File: src/rtl/pc_sequencer_if.sv
// Decode-side and fetch-side signals of the program-counter sequencer.
// The master modport is the sequencer; the slave modport is the surrounding core.
interface pc_sequencer_if #(
    parameter int WORD_SIZE = 18,
    parameter int ADDR_SIZE = 16
);
    logic                 fetch_ready;
    logic [ADDR_SIZE-1:0] fetch_addr;
    logic                 fetch_valid;
    logic                 flush;
    logic                 dec_valid;
    logic                 dec_ready;
    logic [1:0]           dec_kind;
    logic [2:0]           dec_cond;
    logic [WORD_SIZE-1:0] dec_r0;
    logic [ADDR_SIZE-1:0] dec_target;
    logic [ADDR_SIZE-1:0] dec_pc;
    logic                 halted;
    logic [1:0]           err_code;

    modport master (
        input  fetch_ready, dec_valid, dec_kind, dec_cond, dec_r0, dec_target, dec_pc,
        output fetch_addr, fetch_valid, flush, dec_ready, halted, err_code
    );

    modport slave (
        output fetch_ready, dec_valid, dec_kind, dec_cond, dec_r0, dec_target, dec_pc,
        input  fetch_addr, fetch_valid, flush, dec_ready, halted, err_code
    );
endinterface

File: src/rtl/pc_sequencer.sv
// Program-counter sequencer: owns the fetch address, resolves branches/calls/returns
// against r0, keeps a small return stack and inserts a flush bubble after each redirect.
module pc_sequencer #(
    parameter int          WORD_SIZE    = 18,
    parameter int          ADDR_SIZE    = 16,
    parameter int          STACK_DEPTH  = 4,
    parameter int          FLUSH_CYCLES = 2,
    parameter int unsigned RESET_ADDR   = 0
) (
    input  logic           clock,
    input  logic           reset_n,
    pc_sequencer_if.master bus
);
    localparam int SP_W  = $clog2(STACK_DEPTH + 1);
    localparam int IDX_W = $clog2(STACK_DEPTH);
    localparam logic [ADDR_SIZE-1:0] RESET_PC   = ADDR_SIZE'(RESET_ADDR);
    localparam logic [2:0]           FLUSH_LOAD = 3'(FLUSH_CYCLES);
    localparam logic [SP_W-1:0]      SP_FULL    = SP_W'(STACK_DEPTH);

    typedef enum logic [1:0] {ST_FLUSH, ST_RUN, ST_HALT} state_e;
    typedef enum logic [1:0] {K_NEXT, K_BRANCH, K_CALL, K_RET} kind_e;
    typedef enum logic [1:0] {E_NONE, E_OVERFLOW, E_UNDERFLOW} err_e;

    state_e               state, state_next;
    err_e                 err, err_next;
    logic [2:0]           cnt, cnt_next;
    logic [ADDR_SIZE-1:0] addr, addr_next;
    logic [SP_W-1:0]      sp, sp_next;
    logic [ADDR_SIZE-1:0] stack [STACK_DEPTH];
    logic                 push_en;
    logic                 taken;
    logic                 r0_neg, r0_zero;
    logic                 fetch_valid, dec_ready, flush, halted;
    kind_e                kind;
    logic [IDX_W-1:0]     push_idx, pop_idx;
    logic [ADDR_SIZE-1:0] ret_addr;

    assign kind     = kind_e'(bus.dec_kind);
    assign push_idx = IDX_W'(sp);
    assign pop_idx  = IDX_W'(sp - SP_W'(1));
    assign ret_addr = bus.dec_pc + ADDR_SIZE'(1);

    always_comb begin
        r0_neg  = bus.dec_r0[WORD_SIZE-1];
        r0_zero = (bus.dec_r0 == '0);
        taken   = 1'b0;
        case (bus.dec_cond)
            3'd0:    taken = r0_zero;
            3'd1:    taken = r0_neg;
            3'd2:    taken = !r0_neg && !r0_zero;
            3'd3:    taken = r0_neg || r0_zero;
            3'd4:    taken = !r0_neg;
            3'd5:    taken = !bus.dec_r0[0];
            3'd6:    taken = bus.dec_r0[0];
            default: taken = 1'b1;
        endcase
    end

    always_comb begin
        // NOTE: every signal written here gets a default first, so no path can infer a latch.
        state_next  = state;
        cnt_next    = cnt;
        addr_next   = addr;
        sp_next     = sp;
        err_next    = err;
        push_en     = 1'b0;
        fetch_valid = 1'b0;
        dec_ready   = 1'b0;
        flush       = 1'b0;
        halted      = 1'b0;
        case (state)
            ST_FLUSH: begin
                flush = 1'b1;
                if (cnt <= 3'd1) state_next = ST_RUN;
                else             cnt_next   = cnt - 3'd1;
            end
            ST_RUN: begin
                fetch_valid = 1'b1;
                dec_ready   = 1'b1;
                if (bus.fetch_ready) addr_next = addr + ADDR_SIZE'(1);
                // A taken redirect overrides the sequential increment above.
                if (bus.dec_valid && taken) begin
                    case (kind)
                        K_BRANCH: begin
                            addr_next  = bus.dec_target;
                            state_next = ST_FLUSH;
                            cnt_next   = FLUSH_LOAD;
                        end
                        K_CALL: begin
                            if (sp == SP_FULL) begin
                                addr_next  = addr;
                                err_next   = E_OVERFLOW;
                                state_next = ST_HALT;
                            end else begin
                                push_en    = 1'b1;
                                sp_next    = sp + SP_W'(1);
                                addr_next  = bus.dec_target;
                                state_next = ST_FLUSH;
                                cnt_next   = FLUSH_LOAD;
                            end
                        end
                        K_RET: begin
                            if (sp == '0) begin
                                addr_next  = addr;
                                err_next   = E_UNDERFLOW;
                                state_next = ST_HALT;
                            end else begin
                                sp_next    = sp - SP_W'(1);
                                addr_next  = stack[pop_idx];
                                state_next = ST_FLUSH;
                                cnt_next   = FLUSH_LOAD;
                            end
                        end
                        default: ;
                    endcase
                end
            end
            ST_HALT: halted = 1'b1;
            default: state_next = ST_HALT;
        endcase
    end

    // NOTE: sequential state uses non-blocking assignments so every register samples pre-edge values.
    always_ff @(posedge clock or negedge reset_n) begin
        if (!reset_n) begin
            state <= ST_FLUSH;
            cnt   <= FLUSH_LOAD;
            addr  <= RESET_PC;
            sp    <= '0;
            err   <= E_NONE;
        end else begin
            state <= state_next;
            cnt   <= cnt_next;
            addr  <= addr_next;
            sp    <= sp_next;
            err   <= err_next;
        end
    end

    // NOTE: stack storage has no reset; a zero stack pointer already marks every entry empty.
    always_ff @(posedge clock) begin
        if (push_en) stack[push_idx] <= ret_addr;
    end

    assign bus.fetch_addr  = addr;
    assign bus.fetch_valid = fetch_valid;
    assign bus.dec_ready   = dec_ready;
    assign bus.flush       = flush;
    assign bus.halted      = halted;
    assign bus.err_code    = err;
endmodule

File: src/flat_wrapper.sv
// flat-port wrapper written by rule: the top's interface ports become plain ports
module pc_sequencer_flat 
#(
    parameter int          WORD_SIZE    = 18,
    parameter int          ADDR_SIZE    = 16,
    parameter int          STACK_DEPTH  = 4,
    parameter int          FLUSH_CYCLES = 2,
    parameter int unsigned RESET_ADDR   = 0
)
  (clock, reset_n, bus_fetch_ready, bus_dec_valid, bus_dec_kind, bus_dec_cond, bus_dec_r0, bus_dec_target, bus_dec_pc, bus_fetch_addr, bus_fetch_valid, bus_flush, bus_dec_ready, bus_halted, bus_err_code);
  pc_sequencer_if #(.WORD_SIZE(WORD_SIZE), .ADDR_SIZE(ADDR_SIZE)) bus_i ();
  input  logic clock;
  input  logic reset_n;
  input wire logic [$bits(bus_i.fetch_ready)-1:0] bus_fetch_ready;
  input wire logic [$bits(bus_i.dec_valid)-1:0] bus_dec_valid;
  input wire logic [$bits(bus_i.dec_kind)-1:0] bus_dec_kind;
  input wire logic [$bits(bus_i.dec_cond)-1:0] bus_dec_cond;
  input wire logic [$bits(bus_i.dec_r0)-1:0] bus_dec_r0;
  input wire logic [$bits(bus_i.dec_target)-1:0] bus_dec_target;
  input wire logic [$bits(bus_i.dec_pc)-1:0] bus_dec_pc;
  output wire logic [$bits(bus_i.fetch_addr)-1:0] bus_fetch_addr;
  output wire logic [$bits(bus_i.fetch_valid)-1:0] bus_fetch_valid;
  output wire logic [$bits(bus_i.flush)-1:0] bus_flush;
  output wire logic [$bits(bus_i.dec_ready)-1:0] bus_dec_ready;
  output wire logic [$bits(bus_i.halted)-1:0] bus_halted;
  output wire logic [$bits(bus_i.err_code)-1:0] bus_err_code;
  assign bus_i.fetch_ready = bus_fetch_ready;
  assign bus_i.dec_valid = bus_dec_valid;
  assign bus_i.dec_kind = bus_dec_kind;
  assign bus_i.dec_cond = bus_dec_cond;
  assign bus_i.dec_r0 = bus_dec_r0;
  assign bus_i.dec_target = bus_dec_target;
  assign bus_i.dec_pc = bus_dec_pc;
  assign bus_fetch_addr = bus_i.fetch_addr;
  assign bus_fetch_valid = bus_i.fetch_valid;
  assign bus_flush = bus_i.flush;
  assign bus_dec_ready = bus_i.dec_ready;
  assign bus_halted = bus_i.halted;
  assign bus_err_code = bus_i.err_code;
  pc_sequencer #(.WORD_SIZE(WORD_SIZE), .ADDR_SIZE(ADDR_SIZE), .STACK_DEPTH(STACK_DEPTH), .FLUSH_CYCLES(FLUSH_CYCLES), .RESET_ADDR(RESET_ADDR)) u_core (.clock(clock), .reset_n(reset_n), .bus(bus_i));
endmodule
File: config.mk
export PLATFORM = ihp-sg13g2
export DESIGN_NAME = pc_sequencer_flat
export DESIGN_NICKNAME = d
export VERILOG_FILES = /design/src/rtl/pc_sequencer_if.sv /design/src/rtl/pc_sequencer.sv /design/src/flat_wrapper.sv
export SDC_FILE = /design/constraint.sdc
export NUM_CORES = 1
export LEC_CHECK = 0
export BUFFER_PORTS_ARGS = -buffer_cell sg13g2_buf_2
export CAP_MARGIN = 5
export CORE_ASPECT_RATIO = 1.25
export CORE_UTILIZATION = 50
export CTS_CLUSTER_DIAMETER = 150
export DETAILED_ROUTE_END_ITERATION = 12
export GPL_TIMING_DRIVEN = 0
export PLACE_DENSITY = 0.74
export SETUP_SLACK_MARGIN = 0.5
export SLEW_MARGIN = 30
export SYNTH_ARGS = -nofsm -noshare
export SYNTH_HDL_FRONTEND = slang
export SYNTH_SLANG_ARGS = --single-unit
File: constraint.sdc
create_clock -name clock -period 1.5 [get_ports clock]
set_clock_uncertainty 0.05 [all_clocks]
set_input_delay 0.15 -clock clock [delete_from_list [all_inputs] [get_ports clock]]
set_output_delay 0.15 -clock clock [all_outputs]
set_load 0.05 [all_outputs]
* Word-level counts from Yosys, hierarchy flattened
Memories as Yosys holds them, arrays and structs flattened.
Index checks and enable logic that the tools add are counted.
** Cells by class
- $add $sub $neg :: 5
- $lt $le $gt $ge :: 1
- Equality and inequality tests :: 24
- Multiplexer cells :: 33
- Bitwise operators :: 1
- Reductions and logical operators :: 17
** Operator list (number)
- $mux 16 :: 4
- $pmux 16 s3 :: 1
- $add 16x1->16 const B :: 2
- $logic_not 18->1 :: 1
- $mux 3 :: 6
- $eq 3x3->1 const B :: 4
- $mux 2 :: 6
- $ne 3x3->1 const B :: 4
- $pmux 2 s3 :: 2
- $pmux 3 s2 :: 2
- $reduce_and 5->1 :: 2
- $mux 1 :: 9
- $pmux 3 s3 :: 1
- $ne 2x1->1 const B :: 4
- $pmux 1 s7 :: 1
- $eq 2x2->1 const B :: 3
- $eq 3x2->1 const B :: 2
- $logic_not 3->1 :: 2
- $ne 2x2->1 const B :: 3
- $reduce_and 6->1 :: 1
- $sub 3x1->3 const B :: 2
- $eq 2x1->1 const B :: 2
- $ne 4x3->1 const B :: 1
- $pmux 2 s2 :: 1
- other kinds (11) :: 15
** Word-level totals
- Bits in registers :: 26
- Memory bits (writable) :: 64
- Bits of input ports :: 59
- Output and inout bits :: 22
- Logic and storage cells :: 87
- Memories kept :: 1
** Memories
- u_core.stack :: depth 4, width 16, rd ports 1, clocked after Yosys merged registers in 0, write ports 1, line pc_sequencer.sv:29 : logic [ADDR_SIZE-1:0] stack [STACK_DEPTH];

* Depth between registers and ports, before layout
Gate-level depths: netlist (run 1).
- Depth after elaboration :: 9
- Mapped depth :: 11
- Depth with buffers taken out :: 7

* Least setup slack after synthesis (run 1)
OpenSTA, ideal clock, no wires.
- Kind :: reg-to-reg
- Start point :: register u_core.addr[1] (netlist: u_core.bus.fetch_addr[1])
- End point :: register u_core.addr[15] (netlist: u_core.bus.fetch_addr[15])
- Setup time :: 0.129 ns
- Arrival :: 1.499 ns
- Required time :: 1.321 ns
- Setup slack :: -0.178 ns
- Stages on the path, launching flop included :: 10
- Path buffers :: 2
- Clock period less this slack :: 1.678 ns
- Cells stage by stage :: dfrbpq_1 -> and4_1 -> buf_2 -> nand4_1 -> buf_1 -> nor4_1 -> nand4_1 -> nor3_1 -> a21oi_1 -> o21ai_1
** Between the ends
- Cells in the longest elaborated chain, start to end :: 4
** Ends and longest elaborated chain
- start: declaration :: line pc_sequencer.sv:27 : logic [ADDR_SIZE-1:0] addr, addr_next;
- start signal: assignment :: line pc_sequencer.sv:134 : addr <= addr_next;
- $add 16x1->16 * :: line pc_sequencer.sv:80 : if (bus.fetch_ready) addr_next = addr + ADDR_SIZE'(1);
- $mux 16 * :: line pc_sequencer.sv:80
- $pmux 16 s3 :: line pc_sequencer.sv:83 : case (kind)
- $mux 16 * :: line pc_sequencer.sv:82 : if (bus.dec_valid && taken) begin
Every way passes the cells marked *; elsewhere a longest branch is shown, timed or not.
A chain may end at the register's enable or synchronous reset.

* Worst setup path after layout (run 1)
- Start point :: register u_core.state[0]
- End point :: memory u_core.stack[2][15]
** Between the ends
- Cells in the longest elaborated chain, start to end :: 4
** Ends and longest elaborated chain
- start: declaration :: line pc_sequencer.sv:24 : state_e state, state_next;
- start signal: assignment :: line pc_sequencer.sv:132 : state <= state_next;
- $eq 2x1->1 :: line pc_sequencer.sv:71 : case (state)
- $mux 1 :: line pc_sequencer.sv:71
- $mux 1 :: line pc_sequencer.sv:142 : if (push_en) stack[push_idx] <= ret_addr;
- $mux 1 (not written as such) :: line pc_sequencer.sv:142
- end: declaration :: line pc_sequencer.sv:29
Every way passes these cells.

==> results of run 1 <==
-- kinds of logic after synthesis --
| logic type | count (synthesis) | share of synthesized area [%] |
|---|---|---|
| compound gates | 90 | 9.840 |
| xor+xnor | 20 | 3.000 |
| simple gates | 157 | 15.45 |
| buf+inv | 65 | 5.531 |
| flops | 90 | 45.56 |
| mux | 92 | 20.55 |
| other cells | 1 | 0.07499 |
-- registers in the layout, summed over array words and instances (netlist names) --
register,flops
u_core.state,2
u_core.sp,3
u_core.cnt,3
u_core.bus.fetch_addr,16
u_core.stack,64
u_core.bus.err_code,2
-- per-layer routing --
layer,global-route usage (%),up-vias
Metal4,1.938,8
Metal5,0,-
Metal1,-,2471
Metal2,30.99,2449
Metal3,13.68,354
-- path summary, 6_finish.rpt --
kind | endpoint | slack, ns | cells after the start
max in group asynchronous | u_core.bus.err_code[0] | 0.97 | 3
min in group asynchronous | u_core.bus.fetch_addr[12] | 0.29 | 3
worst min register to register | u_core.sp[2] | 0.26 | 1
worst max-delay path | u_core.stack[2][15] | -0.10 | 14
worst max register to register | u_core.stack[2][15] | -0.10 | 14
worst min-delay path | u_core.bus.fetch_addr[0] | 0.08 | 3
-- cells in the mapped netlist, types with 10 or more instances --
master	n
a21o_1	10
a21oi_1	27
dfrbpq_1	90
mux4_1	16
buf_1	26
nand3b_1	10
a221oi_1	15
xnor2_1	14
mux2_1	76
nand2_1	38
inv_1	24
nand4_1	19
nand3_1	23
nor2_1	20
o21ai_1	30
-- metrics by stage --
step                      cell area, sq um   TNS, ns
after detailed placement             11310    -42.02
after floorplan                      10370         0
after CTS                            13820  -0.02446
after global routing                 14320    -7.231
after global placement               11070    -13.76
final                                14320    -2.169
-- final cells by class --
type	instances	area, sq um
Fill cell	670	4409
Clock buffer	17	749.3
Buffer	41	734.8
Tie cell	64	464.5
Clock inverter	6	32.66
Multi-Input combinational cell	359	4852
Sequential cell	90	4418
Inverter	24	148.8
Timing Repair Buffer	198	2916
-- report_power, final --
group | total, mW | switching [mW] | internal (mW)
clock network | 2.37 | 0.762 | 1.61
registers | 3.22 | 0.00813 | 3.21
logic | 0.446 | 0.248 | 0.198
-- worst register-to-register path: stages, from the launching register on --
cell	delay [ns]
dfrbpq_1	0.17
buf_2	0.08
buf_8	0.07
nand2_2	0.04
buf_2	0.09
buf_8	0.08
inv_8	0.02
nand2_2	0.05
a21oi_2	0.14
buf_1	0.12
nand4_1	0.12
buf_4	0.14
buf_16	0.08
buf_16	0.08
mux2_1	0.14
-- timing repair --
item                                   CTS  global route
setup buffers                           57            32
endpoints found under the hold margin    0             0
setup endpoints to repair               94            97
resized for setup                      140            32
pin swaps                               40            33
==> results.md, run 1 <==
* Status: complete, but fails checks
* Failing checks: max-fanout violations, negative setup slack
* Worst EP arrival at ~1.7 ns
* Largest net degree at the start of global routing at 17
* F_max at between 600 and 700 MHz
* Reg2Reg Launch Point: u_core.state[0]
* N_diodes at 0
* RSZ-0062 raised after global routing: true
* Slew headroom at between 80 and 90%
* GRT Resource Usage Total at about 11%
* Uppermost routed layer: Metal5
* Crit path from: u_core.state[0]
* Leading cell types in the layout, fill and taps excluded: 90 x buf_2, 85 x dfrbpq_1, 78 x buf_1
* Top_reg_cell synth: dfrbpq_1
* Worst Path Buf+Inv at 9
* CTS clock-pin slew for the worst setup and hold paths at approximately 0.030 ns
* Syn Std Cell Area at 9678 sq um
* Source of the worst hold timing path: bus_fetch_ready
* Initial antenna violation count at 0
* Max VDD drop at 7127 uV
* Tap Cells at 0
* WL per Instance at 31.98 microns
* Mean Syn Cell Area at around 19 sq um
* Vias/cell at 6.611
* Chip width at 159.4 microns
* Tot Pwr at between 6 and 7 mW
* Type of the worst setup path: reg -> reg
* Flops & latches, synth at 90
* Pins over their fanout limit at 1
* Global-route wire length before repair at roughly 37,000 microns
* NumNets Final at 854
* Pre-CTS WS at -0.7719 ns
* Share of cells above drive strength 1 at 26.66%
* Core Area at 18,720 sq um
* RD Place Congestion at 0.5144
* Minimum clock period at 1.602 ns
* DRC viols at 0
* Critical path fanouts, max at 8
* Post-synthesis cell count at 515
* YS warnings at 1
* Worst path cell trace: buf_2, buf_8, nand2_2, buf_2, buf_8, inv_8, nand2_2, a21oi_2, buf_1, nand4_1, buf_4, buf_16, buf_16, mux2_1
* Top Ports at 81
* Worst skew pair latency at 0.30 ns
* Final std cells w/o fill at 799
* Post-route setup slack at -0.1016 ns
* Placed cells at 687
* GRT overflow at 0
* H-Tree Level Count at 4
* Util after Layout at 76.45%
* Largest stage delay on the critical path at ~0.17 ns
* Hold buffer count at cts at 0
* Power per cell area at 421.5 nW/um^2
* Std cell rows at 40
* Vias at 5,282
* Area Growth Syn to Fin at 47.92%
* Initial Util at around half
* Final WL at 25,550 microns
* Post-route ant nets at 0
* Number of DRC markers in iteration 0 at between 400 and 500
* Area leader, netlist: dfrbpq_1
* Die Footprint at 30,380 sq um
* Hold Worst Slack at 0.07769 ns
* Num CTS Buffers at 17
* Worst Path Required at around 1.6 ns
* Sequential area share after synthesis at 45.56%
* Metal2 Wirelength at between 10,000 and 15,000 microns
* Worst-margin pin slew at 0.4022 ns
* Worst path top cell family by delay: buffers and inverters
* Count of cell types in the netlist at 34
* 1st-pass router iterations at 5
* CTS Buffer Depth at 2
* Yosys top cell area share at 45.56%
* Slowest CP cell: dfrbpq_1
* CTS tree: built
* Synth top area cells: dfrbpq_1 46%, mux2_1 14%, mux4_1 6.3%, nand2_1 2.8%, o21ai_1 2.8%
* Metal4 Routed Length at 2790 microns
* Vias in the first global route at 5,024
* Die height at roughly 190 microns
* Pleak at between 400 and 500 nW
* CP Capture Type: register
* Worst Hold Class: in -> reg
* Final Hold Vio Count at 0
* Startpoint Class: register
* DP HPWL at 17,320 microns
* Max cap viols at 0
* CTS Root Cell: buf_8
* Setup violators final at 57
* CTS Sinks at 90
* DR WL Metal3 at 8851 microns
* Commonest non-fill, non-tap cell in the layout: buf_2
* Period utilisation layout at 106.8%
* IO buf count at just under 80
* Max Transition Viols Final at 0
(Power assumes the default switching activity.)
==> run 2, diff against run 1 <==
CORE_UTILIZATION = 35   (was 50)
PLACE_DENSITY = 0.52   (was 0.74)
clock period = 1.65 ns   (was 1.5 ns; I/O delays follow)
==> run 2 against run 1 <==
The flow finishes with violations (max-fanout violations). Clock power down 5%. First-iteration DRC count down 6.5%. Core utilization down 22 points.
==> results.md, run 2 (synthesis results as in run 1) <==
* Setup TNS after final layout at 0 ns (+2.169 ns)
* Pins over their fanout limit at 1 (unchanged)
* Initial antenna violation count at 0 (unchanged)
* Worst skew pair latency at 0.30 ns (about the same)
* Status: complete, but fails checks
* Type of the worst setup path: reg -> reg
* Worst path top cell family by delay: simple AND/OR/NAND/NOR gates
* Largest net degree at the start of global routing at 17 (unchanged)
* Worst path cell trace: and4_1, buf_2, nand4_1, buf_2, nor4_2, buf_1, nand4_1, a221oi_1, a221oi_1
* Std cell rows at 48 (+20%)
* Number of flip-flops in the largest register at 64 (unchanged)
* Die Footprint at 40,590 sq um (+34%)
* Initial Util at 35.96% (-16 points)
* Part of the power in registers at 52.2% (-1.1 points)
* Slowest CP cell: dfrbpq_2
* Fillcell total at 1,419 (+110%)
* Die height at 220.9 microns (+16%)
* DP HPWL at 18,300 microns (+5.6%)
* Area Growth Syn to Fin at 50.69%
* Worst Path Required at 1.77 ns (+0.15 ns)
* Sw Ratio at 17.15% (+0.28 points)
* Clock power share at 40.1% (+0.8 points)
* CTS Sinks at 90 (unchanged)
* Worst EP arrival at 1.63 ns (-0.10 ns)
* Critical path fanouts, max at 3 (-5)
* Max cap viols at 0 (unchanged)
* CTS Root Cell: buf_8
* Uppermost routed layer: Metal4
* DRC viols at 0 (unchanged)
* GRT Resource Usage Total at 8.228% (-2.8 points)
* 1st-pass router iterations at 4 (-1)
* Util after Layout at 54.19% (-22 points)
* Hold Worst Slack at 0.08659 ns (+0.008899 ns)
* Power per cell area at 384.6 nW/um^2 (-8.7%)
* Sw power at 962.2 uW (-5.5%)
* Failing checks: max-fanout violations
* Num CTS Buffers at 17 (unchanged)
* Slew headroom at 89.60% (+5.6 points)
* Vias at 4,972 (-5.9%)
* CTS Buffer Depth at 2 (unchanged)
* DR WL Metal3 at 9124 microns (+3.1%)
* Pre-CTS WS at -0.6994 ns (+0.07251 ns)
* Worst Hold Class: in -> reg
* Number of DRC markers in iteration 0 at 459 (-6.5%)
* Placed Area at 11,250 sq um (-0.45%)
* Chip width at 183.7 microns (+15%)
* Most flop-heavy register: u_core.stack
* RSZ-0062 raised after global routing: true
* Final std cells w/o fill at 811 (+1.5%)
* CP Capture Type: register
* Final Hold Vio Count at 0 (unchanged)
* Placed cells at 687 (unchanged)
* Startpoint Class: register
* Metal2 Wirelength at 14,150 microns (+1.8%)
* CTS clock-pin slew for the worst setup and hold paths at 0.03 ns (about the same)
* Largest stage delay on the critical path at 0.19 ns (+0.02 ns)
* Period utilisation layout at 91.89% (-15 points)
* Area of the multi-input gates at 4873 sq um (+0.45%)
* F_max at 659.5 MHz (+5.6%)
* WL per Instance at 30.69 microns (-4.0%)
* IO buf count at 77 (unchanged)
* Vias/cell at 6.131 (-7.3%)
* Core Area at 26,910 sq um (+44%)
* Tap Cells at 0 (unchanged)
* Pint at 4.646 mW (-7.4%)
* Pleak at 905.8 nW (+110%)
* H-Tree Level Count at 4 (unchanged)
* Comb pwr share at 7.8% (+0.4 points)
* Commonest non-fill, non-tap cell in the layout: buf_2
* RD Place Congestion at 0.4774 (-7.2%)
* Share of cells above drive strength 1 at 27.99% (+1.3 points)
* CTS tree: built
* Max Transition Viols Final at 0 (unchanged)
* Register area at 4420 sq um (about the same)
* Minimum clock period at 1.516 ns (-0.08542 ns)
* Leading cell types in the layout, fill and taps excluded: 95 x buf_2, 84 x dfrbpq_1, 81 x buf_1
* N_diodes at 0 (unchanged)
* Post-route setup slack at 0.1338 ns (+0.2354 ns)
* Global-route wire length before repair at 36,810 microns (-0.21%)
* Vias in the first global route at 5,004 (-0.40%)
* Max VDD drop at 11,020 uV (+55%)
* Post-route ant nets at 0 (unchanged)
* GRT overflow at 0 (unchanged)
* Worst Path Buf+Inv at 3 (-6)
* Worst-margin pin slew at 0.2606 ns (-0.1415 ns)
* Metal4 Routed Length at 1620 microns (-42%)
* Tot Pwr at 5.609 mW (-7.0%)
* Design Area, Final at 14,580 sq um (+1.9%)
* Final WL at 24,890 microns (-2.6%)
* Top Ports at 81 (unchanged)
* NumNets Final at 857 (+0.35%)
* Setup violators final at 0 (-100%)
-- run 2: changes by cell type in the layout (fill, tap and decap cells not counted), sizes merged --
cell	delta
buf	+12
-- run 2: path summary, 6_finish.rpt --
| check | from | endpoint | slack (ns) | depth (start not counted) |
|---|---|---|---|---|
| worst max-delay path | u_core.bus.fetch_addr[1] | u_core.bus.fetch_addr[11] | 0.13 | 9 |
| worst min-delay path | bus_fetch_ready | u_core.bus.fetch_addr[0] | 0.09 | 3 |
| worst max register to register | u_core.bus.fetch_addr[1] | u_core.bus.fetch_addr[11] | 0.13 | 9 |
| worst min register to register | u_core.sp[2] | u_core.sp[2] | 0.25 | 1 |
| max in group asynchronous | reset_n | u_core.bus.err_code[1] | 1.09 | 3 |
| min in group asynchronous | reset_n | u_core.bus.fetch_addr[11] | 0.30 | 3 |
-- run 2: layout make-up --
class                           count  share of cell area, %
Buffer                             41                  5.524
Clock buffer                       26                  5.586
Clock inverter                      6                 0.2239
Inverter                           24                 0.9953
Multi-Input combinational cell    359                  33.42
Sequential cell                    90                  30.31
Tie cell                           64                  3.185
Timing Repair Buffer              201                  20.76
-- run 2: worst reg2reg max path, delay by kind of cell, from the launching register on --
| family | cells | stage delay [ns] |
|---|---|---|
| flops | 1 | 0.19 |
| buf+inv | 3 | 0.34 |
| compound gates | 2 | 0.24 |
| simple gates | 4 | 0.57 |
-- run 2: timing repair --
action | in CTS | in global routing
hold buffers | 0 | 0
resized for setup | 160 | 44
setup buffers | 69 | 23
cloned | 0 | 0
endpoints found under the setup margin | 92 | 94
pin swaps | 42 | 40
-- run 2: layer usage --
metal   track usage (%)  up-vias
Metal1                -     2502
Metal2            22.88     2284
Metal3            10.87      186
Metal4           0.5857        0
Metal5                0        -
-- run 2: power groups by stage --
stage | clock (mW) | sequential [mW] | combinational, mW
after floorplan | 0 | 2.97 | 0.161
after global placement | 0 | 2.95 | 0.296
after detailed placement | 0 | 2.95 | 0.320
after CTS | 2.29 | 2.92 | 0.403
after global routing | 2.37 | 2.92 | 0.469
final | 2.25 | 2.93 | 0.435
